===== config.mk =====
export PLATFORM = asap7
export DESIGN_NAME = mem_sequencer
export DESIGN_NICKNAME = d
export VERILOG_FILES = /design/src/rtl/mem_sequencer.sv
export SDC_FILE = /design/constraint.sdc
export NUM_CORES = 1
export LEC_CHECK = 0
export ABC_AREA = 1
export BUFFER_PORTS_ARGS = -buffer_cell BUFx2_ASAP7_75t_R
export CORE_MARGIN = 2.5
export CORE_UTILIZATION = 59
export CORNER = TC
export CTS_CLUSTER_SIZE = 20
export DETAILED_ROUTE_END_ITERATION = 10
export GPL_TIMING_DRIVEN = 0
export PLACE_DENSITY = 0.87
export SYNTH_ARGS = -nofsm -noshare
export SYNTH_HDL_FRONTEND = slang
export SYNTH_SLANG_ARGS = --single-unit

===== constraint.sdc =====
# times in ps, capacitances in fF
create_clock -name clk -period 620 [get_ports clk]
set_input_delay 31 -clock clk [delete_from_list [all_inputs] [get_ports clk]]
set_output_delay 31 -clock clk [all_outputs]
set_load 3 [all_outputs]

===== src/rtl/mem_sequencer.sv =====
// Memory access sequencer for a simple 8-bit CPU front end.
// Fetches an opcode and up to two operand bytes through the program-counter
// address path, then optionally performs one data access at the operand address.

package mem_sequencer_pkg;
  // Address source selector for the external memory mux.
  typedef enum logic {
    PC_ADDR = 1'b0,
    OP_ADDR = 1'b1
  } mm_t;
endpackage

module mem_sequencer
  import mem_sequencer_pkg::*;
(
  input  logic       clk,
  input  logic       rst_n,
  input  logic       start,
  input  logic [1:0] mode,
  input  logic       wr,
  input  logic [7:0] rdata,
  output mm_t        mm,
  output logic       pc_inc,
  output logic [15:0] op_addr,
  output logic       mem_we,
  output logic [7:0] opcode,
  output logic [7:0] operand,
  output logic       busy,
  output logic       done
);

  typedef enum logic [2:0] {
    IDLE     = 3'd0,
    FETCH_OP = 3'd1,
    FETCH_LO = 3'd2,
    FETCH_HI = 3'd3,
    DATA     = 3'd4,
    DONE     = 3'd5
  } state_t;

  localparam logic [1:0] MODE_IMPLIED   = 2'd0;
  localparam logic [1:0] MODE_IMMEDIATE = 2'd1;
  localparam logic [1:0] MODE_ZEROPAGE  = 2'd2;

  state_t     state_reg, state_next;
  logic [1:0] mode_reg;
  logic       wr_reg;
  logic [7:0] opcode_reg;
  logic [7:0] operand_reg;
  logic [7:0] lo_reg;
  logic [7:0] hi_reg;

  // State register; reset aborts any sequence in flight.
  always_ff @(posedge clk or negedge rst_n) begin
    if (!rst_n) begin
      state_reg <= IDLE;
    end else begin
      state_reg <= state_next;
    end
  end

  // Next-state and per-state control outputs, all decoded from the current state.
  always_comb begin
    state_next = state_reg;
    mm         = PC_ADDR;
    pc_inc     = 1'b0;
    mem_we     = 1'b0;
    done       = 1'b0;
    case (state_reg)
      IDLE: begin
        if (start) state_next = FETCH_OP;
      end
      FETCH_OP: begin
        pc_inc     = 1'b1;
        state_next = (mode_reg == MODE_IMPLIED) ? DONE : FETCH_LO;
      end
      FETCH_LO: begin
        pc_inc = 1'b1;
        case (mode_reg)
          MODE_IMMEDIATE: state_next = DONE;
          MODE_ZEROPAGE:  state_next = DATA;
          default:        state_next = FETCH_HI;
        endcase
      end
      FETCH_HI: begin
        pc_inc     = 1'b1;
        state_next = DATA;
      end
      DATA: begin
        mm         = OP_ADDR;
        mem_we     = wr_reg;
        state_next = DONE;
      end
      DONE: begin
        done       = 1'b1;
        state_next = IDLE;
      end
      default: state_next = IDLE;
    endcase
  end

  // Datapath captures: request attributes at accept time, fetched bytes as they arrive.
  always_ff @(posedge clk or negedge rst_n) begin
    if (!rst_n) begin
      mode_reg    <= 2'd0;
      wr_reg      <= 1'b0;
      opcode_reg  <= 8'h00;
      operand_reg <= 8'h00;
      lo_reg      <= 8'h00;
      hi_reg      <= 8'h00;
    end else begin
      case (state_reg)
        IDLE: begin
          if (start) begin
            mode_reg <= mode;
            wr_reg   <= wr;
          end
        end
        FETCH_OP: begin
          opcode_reg <= rdata;
          // Zero-page addresses use the same {hi,lo} path, so hi must be zero.
          if (mode_reg == MODE_ZEROPAGE) hi_reg <= 8'h00;
        end
        FETCH_LO: begin
          if (mode_reg == MODE_IMMEDIATE) operand_reg <= rdata;
          else                            lo_reg      <= rdata;
        end
        FETCH_HI: begin
          hi_reg <= rdata;
        end
        DATA: begin
          if (!wr_reg) operand_reg <= rdata;
        end
        default: ;
      endcase
    end
  end

  // Operand address comes only from registers, never straight from rdata.
  assign op_addr = {hi_reg, lo_reg};
  assign opcode  = opcode_reg;
  assign operand = operand_reg;
  assign busy    = (state_reg != IDLE);

endmodule


==> impl_metrics.tcl, run 1 <==
set metrics [dict create \
    routed_via_density 5.53 \
    cts-buffers-inserted 5 \
    setup_ws_ps 323 \
    postRouteWirelength_microns 586 \
    grt_max_degree 39 \
    final-seq-area_sq_um 14.4 \
    finalCritPeriodShare_pct 48.0 \
    gp_congestion 0.511 \
    cts.path.max_buffers 2 \
    slowest_delay_ps 94 \
    r2r-start "state_reg[0]" \
    place_ws_ps 359 \
    cts-resized-gates 0 \
    die_y_microns 12.0 \
    ios 51 \
    startpoint_type "register" \
    reg2reg_depth 5 \
    crit_buf_inv 1 \
    total_power_mw 0.431 \
    yosys_most_used_dff "DFFASRHQNx1" \
    root_buffer "BUFx2" \
    ctsHoldBuffers 8 \
    wl_m2_microns 207 \
    cp.required_ps 589 \
    synthArstFlopShare_pct 100 \
    drt_iter0_markers 35 \
    rows 25 \
    n_fill_cell 255 \
    drt_first_pass_iters 3 \
    crit_slowest_cell "DFFASRHQNx1" \
    yosysWarnings 1 \
    p_leak_nw 24.3 \
    r2r_slack_ps 354 \
    synthCells 195 \
    drive_gt1_share_pct 34.1 \
    grt_pass1_wl_microns 934 \
    syn_to_final_growth_pct 28.9 \
    setup_tns_ps 0 \
    final_cell_mix "69 x BUFx2, 38 x DFFASRHQNx1, 38 x TIEHIx1" \
    syn_area_sq_um 29.1 \
    rsz0062_at_grt "false" \
    drc 0 \
    cp_max_fo 9 \
    yosys.cell_types.count 24 \
    portBuffers 50 \
    die_w_microns 12.0 \
    maxSlewViolCount 0 \
    fp.coreArea_sq_um 47.0 \
    clock_sinks 38 \
    worstHoldPathType "input port to asynchronous set/reset pin" \
    dieArea_sq_um 145 \
    rr_endpoint "operand[6]" \
    hold_violations 0 \
    clkTransAtPathRegs_ps 34 \
    route.m3.wl_microns 277 \
    status "finished clean" \
    grt_pass1_vias 1781 \
    hpwlAfterDp_microns 469 \
    finalSetupViolations 0 \
    path_class "register to primary output" \
    worstPathCellList "NAND3x1 -> NOR2x2 -> BUFx2" \
    postRouteAntennaNets 0 \
    detail_route.wl_per_cell_microns 1.66 \
    cts_tree "built" \
    max_freq_ghz 3.36 \
    ir_drop_v 0.00236 \
    h-tree-depth 2 \
    grt_usage_pct 5.01 \
    end_kind "primary output" \
    seq_area_frac_synth_pct 49.5 \
    wl_m4_microns 79 \
    layout_commonest_cell "BUFx2" \
    maxCapViolations 0 \
    antenna_cells 0 \
    multi_input_area_sq_um 11.7 \
    worst_slew_pin_slew_ps 169 \
    period_minus_slack_ps 297 \
    cts_setup_buffers 0 \
    layout.nets 315 \
    fin_skew_ps 4.68 \
    synth_area_per_cell_sq_um 0.149 \
    cellPowerDensity_nw_per_um2 11500 \
    path_delay_family "flip-flops" \
    insertion_delay_ps 53 \
    vias 1948 \
    initial_utilization_pct 61.9 \
    yosys_register_bits 38 \
    arrival_ps 266 \
    max_slew_margin_pct 47.3 \
    dpl-instance-area_sq_um 35.8 \
    post-route-util_pct 79.8 \
    final_area_sq_um 37.5 \
    grt.overflow.total 0 \
]
worst register-to-register path, stage delays in order, from the launching register on:
cell,delay [ps]
DFFASRHQNx1,94
NAND2x2,40
NOR2x2,22
AOI21x1,48
OAI21x1,28
NAND2x2,17
how the worst max path moves through the flow:
stage	cells after the start	endpoint	slack, ps	start
after floorplan	5	operand[0]	372	state_reg[0]
after global placement	6	state_reg[2]	360	state_reg[0]
after detailed placement	5	operand[6]	359	state_reg[0]
after CTS	3	mem_we	321	state_reg[0]
after global routing	3	mem_we	309	state_reg[0]
final	3	mem_we	323	state_reg[0]
through the flow:
stage	instances	hold WS (ps)
after floorplan	232	9.84
after global placement	332	56.2
after detailed placement	332	56.7
after CTS	348	0.448
after global routing	352	3.27
final	352	1.31
cells in the mapped netlist, types with 2 or more instances:
cell type	count	area share (%)
DFFASRHQNx1	38	50
BUFx6f	5	2.5
NOR2x2	3	1.5
AO21x1	17	5.1
OAI21x1	17	6.8
AOI21x1	2	0.80
OR3x1	2	0.60
INVx2	4	0.80
NAND2x1	15	4.5
NOR2x1	19	5.7
NAND3x1	10	5.5
OA21x2	4	1.4
INVx1	36	5.4
BUFx3	2	0.60
AND3x1	3	0.90
NAND2x2	9	4.5
AND2x2	2	0.60
logic make-up (layout without fill, tap and decap cells):
family | Yosys count | in the layout | share of synthesized area, %
flops | 38 | 38 | 49.5
compound gates | 41 | 41 | 14.6
buf+inv | 49 | 119 | 9.97
simple gates | 66 | 66 | 25.7
other cells | 1 | 38 | 0.150
cell type report:
| type | count | share of cell area, % |
|---|---|---|
| Buffer | 9 | 2.92 |
| Clock buffer | 8 | 2.18 |
| Inverter | 40 | 4.82 |
| Multi-Input combinational cell | 107 | 31.3 |
| Sequential cell | 38 | 38.4 |
| Tap cell | 50 | 3.89 |
| Tie cell | 38 | 4.43 |
| Timing Repair Buffer | 62 | 12.1 |
where the power goes:
part	switching (mW)	internal [mW]	total [mW]
Sequential	0.0253	0.118	0.144
Combinational	0.142	0.100	0.242
Clock	0.0230	0.0219	0.0449
Total	0.190	0.240	0.431
routing by layer:
layer  up-vias  GRT usage, %  part of all wire (%)
M5           0          1.57                   3.6
M2        1030          10.5                    35
M3         122          9.25                    47
M7           -             0                     0
M1         766             -                     -
M6           0             0                     0
M4          30          3.30                    13
Note: power is estimated with default switching activity, not from simulation.
==> inputs of run 2 (changes only) <==
--- a/config.mk
+++ b/config.mk
@@ -8,12 +8,12 @@
 export ABC_AREA = 1
 export BUFFER_PORTS_ARGS = -buffer_cell BUFx2_ASAP7_75t_R
 export CORE_MARGIN = 2.5
-export CORE_UTILIZATION = 59
+export CORE_UTILIZATION = 49
 export CORNER = TC
 export CTS_CLUSTER_SIZE = 20
 export DETAILED_ROUTE_END_ITERATION = 10
 export GPL_TIMING_DRIVEN = 0
-export PLACE_DENSITY = 0.87
+export PLACE_DENSITY = 0.77
 export SYNTH_ARGS = -nofsm -noshare
 export SYNTH_HDL_FRONTEND = slang
 export SYNTH_SLANG_ARGS = --single-unit
==> constraint.sdc (replaced) <==
# times in ps, capacitances in fF
create_clock -name clk -period 247 [get_ports clk]
set_input_delay 12.35 -clock clk [delete_from_list [all_inputs] [get_ports clk]]
set_output_delay 12.35 -clock clk [all_outputs]
set_load 3 [all_outputs]
==> run 2 against run 1 <==
Clock skew decreased by 0.94 ps. Register-to-register slack got worse by 350 ps. Total power rose to 2.6 times the previous value. Highest routed layer unchanged. Clock power increased to 2.5 times the previous value. Via count up 6.5%. Critical path type is now register to register. Sequential power rose by 150%. Worst setup slack lost 320 ps. Worst hold slack worse by 1.1 ps. Largest power group unchanged. Non-clock buffer count grew 26.
==> impl_metrics.tcl, run 2 (synthesized netlist as in run 1, its figures left out) <==
set metrics [dict create \
    status "finished clean" \
    dieArea_sq_um 161 \
    worstPathCellList "BUFx6f -> INVx2 -> AND3x1 -> BUFx6f -> BUFx12f -> NAND2x1 -> NAND3x1" \
    cts_tree "built" \
    max_slew_margin_pct 49.7 \
    finalCritPeriodShare_pct 98.1 \
    setup_tns_ps 0 \
    syn_to_final_growth_pct 38.0 \
    clkPwrFrac_pct 9.9 \
    root_buffer "BUFx2" \
    drt_iter0_markers 67 \
    instances_no_fill 382 \
    clkTransAtPathRegs_ps 34 \
    die_y_microns 12.7 \
    clock_sinks 38 \
    h-tree-depth 2 \
    r2r-start "state_reg[0]" \
    crit_slowest_cell "DFFASRHQNx1" \
    worst_slew_pin_slew_ps 161 \
    p_leak_nw 27.5 \
    cellPowerDensity_nw_per_um2 28300 \
    drive_gt1_share_pct 39.9 \
    final_cell_mix "88 x BUFx2, 38 x DFFASRHQNx1, 38 x TIEHIx1" \
    die_w_microns 12.7 \
    seq_power_share_pct 31.2 \
    slowest_delay_ps 70 \
    p_int_mw 0.642 \
    arrival_ps 279 \
    rr_endpoint "state_reg[2]" \
    ios 51 \
    initial_utilization_pct 52.4 \
    power_switching_mw 0.495 \
    startpoint_type "register" \
    cts.path.max_buffers 2 \
    dp.cells 336 \
    cp.required_ps 284 \
    maxSlewViolCount 0 \
    grt_usage_pct 4.96 \
    hold_violations 0 \
    drc 0 \
    vias 2074 \
    grt_pass1_wl_microns 1030 \
    portBuffers 50 \
    worstHoldPathType "input port to asynchronous set/reset pin" \
    detail_route.wl_per_cell_microns 1.71 \
    fin_skew_ps 3.74 \
    hpwlAfterDp_microns 472 \
    routed_via_density 5.43 \
    fp.coreArea_sq_um 55.5 \
    ir_drop_v 0.00546 \
    layout_commonest_cell "BUFx2" \
    insertion_delay_ps 52 \
    drt_first_pass_iters 4 \
    cpMostUsedCell "BUFx6f" \
    reg2reg_depth 7 \
    cts-buffers-inserted 5 \
    rows 27 \
    p_sw_share_pct 43.5 \
    gp_congestion 0.506 \
    finalSetupViolations 0 \
    r2r_slack_ps 5 \
    period_minus_slack_ps 242 \
    maxCapViolations 0 \
    post-route-util_pct 72.3 \
    max_freq_ghz 4.13 \
    path_class "register to register" \
    cp_max_fo 10 \
    hold_ws_ps 0.159 \
    grt_max_degree 39 \
    postRouteAntennaNets 0 \
    layout.nets 341 \
    grt.overflow.total 0 \
    grt_pass1_vias 2019 \
    n_fill_cell 306 \
    postRouteWirelength_microns 652 \
    p_comb_share_pct 58.9 \
    end_kind "register" \
    antenna_cells 0 \
]
[run 2: worst max-delay path by stage]
stage / slack [ps] / startpoint / end / cells after the start
after floorplan: 1 / state_reg[0] / state_reg[2] / 6
after global placement: -13 / state_reg[0] / state_reg[2] / 6
after detailed placement: -14 / state_reg[0] / state_reg[2] / 6
after CTS: 3 / state_reg[2] / mem_we / 5
after global routing: -4 / state_reg[0] / state_reg[2] / 7
final: 5 / state_reg[0] / state_reg[2] / 7
[run 2: cell type report]
cell class / instances / area [sq um] / share of cell area [%]
well taps: 54 / 1.57 / 3.92
inverters: 40 / 1.84 / 4.58
multi-input cells: 107 / 11.9 / 29.6
tie cells: 38 / 1.66 / 4.14
plain buffers: 9 / 1.30 / 3.23
repair buffers: 88 / 6.69 / 16.7
flip-flops and latches: 38 / 14.4 / 35.9
clock buffers: 8 / 0.816 / 2.03
[run 2: layer usage]
metal / up-vias / GRT usage, % / wire length, microns
M1: 817 / - / -
M2: 1099 / 9.85 / 212
M3: 126 / 10.2 / 332
M4: 32 / 2.45 / 82
M5: 0 / 1.56 / 24
M6: 0 / 0 / 0
M7: - / 0 / 0
[run 2: per-stage QoR]
stage          area [sq um]  power [mW]  setup slack [ps]
3_3_place_gp           35.9       0.973             -13.2
3_5_place_dp           35.9       0.980             -14.4
2_1_floorplan          30.7       0.831              1.05
4_1_cts                39.4        1.11              2.80
5_1_grt                40.2        1.19             -3.83
6_report               40.2        1.14              4.74
[run 2: critical path, delay by kind of cell, from the launching register on]
kind / cells / cell delay, ps
buffers and inverters: 4 / 89
DFF: 1 / 70
and+or+nand+nor: 3 / 62
[run 2: what timing repair did]
action | in CTS | in global routing
pin swaps | 0 | 3
setup buffers | 4 | 2
gates resized for setup | 0 | 9
hold buffers | 30 | 2
endpoints found under the setup margin | 22 | 11
endpoints found under the hold margin | 74 | 2
[run 2: power groups by stage]
stage | clock network (mW) | logic [mW] | registers, mW
after floorplan | 0 | 0.472 | 0.359
after global placement | 0 | 0.608 | 0.365
after detailed placement | 0 | 0.614 | 0.366
after CTS | 0.114 | 0.646 | 0.355
after global routing | 0.119 | 0.708 | 0.361
final | 0.113 | 0.670 | 0.355
==> inputs of run 3 (changes only) <==
--- a/config.mk
+++ b/config.mk
@@ -14,6 +14,7 @@
 export DETAILED_ROUTE_END_ITERATION = 10
 export GPL_TIMING_DRIVEN = 0
 export PLACE_DENSITY = 0.77
+export SETUP_SLACK_MARGIN = 15.0
 export SYNTH_ARGS = -nofsm -noshare
 export SYNTH_HDL_FRONTEND = slang
 export SYNTH_SLANG_ARGS = --single-unit
==> run 3 against run 2 <==
Critical path depth fell by 2. Maximum frequency rose by 3.0%. Combinational power up 6.6%. Clock skew is 0.91 ps higher. Die area is the same. Sequential cell count is the same. Utilization is 2.6 points higher. Clock-buffer cell count down 1. Worst hold slack worse by 0.084 ps.
==> impl_metrics.tcl, run 3 (synthesized netlist as in run 1, its figures left out) <==
set metrics [dict create \
    fp.coreArea_sq_um 55.5 \
    post-route-util_pct 74.9 \
    cp.required_ps 235 \
    initial_utilization_pct 52.4 \
    ios 51 \
    r2r-start "state_reg[0]" \
    die_w_microns 12.7 \
    drive_gt1_share_pct 43.1 \
    clkTransAtPathRegs_ps 39 \
    cts_tree "built" \
    period_minus_slack_ps 235 \
    fin_skew_ps 4.65 \
    dieArea_sq_um 161 \
    cp_max_fo 5 \
    hpwlAfterDp_microns 461 \
    dp.cells 336 \
    status "finished clean" \
    gp_congestion 0.521 \
    grt.overflow.total 0 \
    layout_commonest_cell "BUFx2" \
    worst_slew_pin_slew_ps 169 \
    postRouteAntennaNets 0 \
    end_kind "primary output" \
    instances_no_fill 395 \
    cellPowerDensity_nw_per_um2 28400 \
    grt_pass1_wl_microns 1070 \
    clock_sinks 38 \
    routed_via_density 5.52 \
    drc 0 \
    drt_iter0_markers 37 \
    detail_route.wl_per_cell_microns 1.70 \
    grt_usage_pct 5.11 \
    cts.path.max_buffers 2 \
    finalCritPeriodShare_pct 95.3 \
    hold_violations 0 \
    total_power_mw 1.18 \
    postRouteWirelength_microns 672 \
    startpoint "state_reg[0]" \
    insertion_delay_ps 54 \
    syn_to_final_growth_pct 43.0 \
    maxCapViolations 0 \
    worstHoldPathType "input port to asynchronous set/reset pin" \
    path_class "register to primary output" \
    die_y_microns 12.7 \
    maxSlewViolCount 0 \
    reg2reg_depth 6 \
    antenna_cells 0 \
    grt_pass1_vias 2044 \
    grt_max_degree 39 \
    final_cell_mix "84 x BUFx2, 38 x DFFASRHQNx1, 38 x TIEHIx1" \
    max_freq_ghz 4.25 \
    arrival_ps 223 \
    layout.nets 354 \
    finalSetupViolations 0 \
    endpoint "busy" \
    startpoint_type "register" \
    rows 27 \
    portBuffers 50 \
    cts-buffers-inserted 5 \
    p_leak_nw 30.1 \
    vias 2180 \
    h-tree-depth 2 \
    ir_drop_v 0.00633 \
    drt_first_pass_iters 3 \
    max_slew_margin_pct 47.2 \
    rr_endpoint "wr_reg" \
    rsz0062_at_grt "true" \
    root_buffer "BUFx2" \
    r2r_slack_ps 14 \
]
-- run 3: cell types whose count changed in the layout (fill, tap and decap cells not counted), sizes merged --
cell / before / now
BUF: 105 / 117
INV: 40 / 41
-- run 3: worst min-delay path by stage --
stage	to	slack (ps)	depth (start not counted)
after floorplan	hi_reg[0]	-9	0
after global placement	state_reg[0]	39	3
after detailed placement	state_reg[0]	39	3
after CTS	hi_reg[6]	0.1	2
after global routing	hi_reg[6]	0.5	2
final	hi_reg[6]	0.08	2
-- run 3: power by group --
group          internal [mW]  switching, mW
Combinational          0.322          0.392
Sequential             0.297         0.0558
Clock                 0.0530         0.0629
-- run 3: critical path: stages, from the launching register on --
cell         delay [ps]
DFFASRHQNx1          71
BUFx6f               27
NAND2x2              20
INVx2                10
NAND2x1              15
BUFx3                24
-- run 3: repair_timing --
| action | 4_1_cts | 5_1_grt |
|---|---|---|
| gates resized for setup | 6 | 7 |
| endpoints found under the hold margin | 74 | 0 |
| hold buffers | 33 | 0 |
| setup endpoints to repair | 39 | 37 |
| pin swaps | 3 | 23 |
| setup buffers | 11 | 7 |
-- run 3: layout make-up --
| type | instances | area, sq um |
|---|---|---|
| Multi-Input combinational cell | 107 | 11.9 |
| Tie cell | 38 | 1.66 |
| Sequential cell | 38 | 14.4 |
| Buffer | 9 | 1.31 |
| Tap cell | 54 | 1.57 |
| Timing Repair Buffer | 101 | 8.00 |
| Clock buffer | 7 | 0.744 |
| Inverter | 40 | 1.87 |
| Clock inverter | 1 | 0.0875 |
| Fill cell | 257 | 13.9 |
-- run 3: metrics by stage --
stage / cell area [sq um] / hold WS (ps) / setup WS [ps] / setup TNS, ps
after floorplan: 31.0 / -8.81 / 1.76 / 0
after global placement: 36.2 / 39.0 / -8.55 / -77.0
after detailed placement: 36.2 / 39.2 / -9.06 / -82.8
after CTS: 40.8 / 0.147 / 11.3 / 0
after global routing: 41.6 / 0.515 / 3.59 / 0
final: 41.6 / 0.0750 / 11.7 / 0
-- run 3: per-layer routing --
| metal | routed length, microns | global-route usage [%] | share of wire [%] | vias up |
|---|---|---|---|---|
| M4 | 99 | 3.16 | 15 | 35 |
| M6 | 0 | 0 | 0 | 0 |
| M2 | 212 | 10.3 | 32 | 1161 |
| M5 | 26 | 1.49 | 3.9 | 0 |
| M3 | 333 | 10.0 | 50 | 141 |
| M7 | 0 | 0 | 0 | - |
| M1 | - | - | - | 843 |
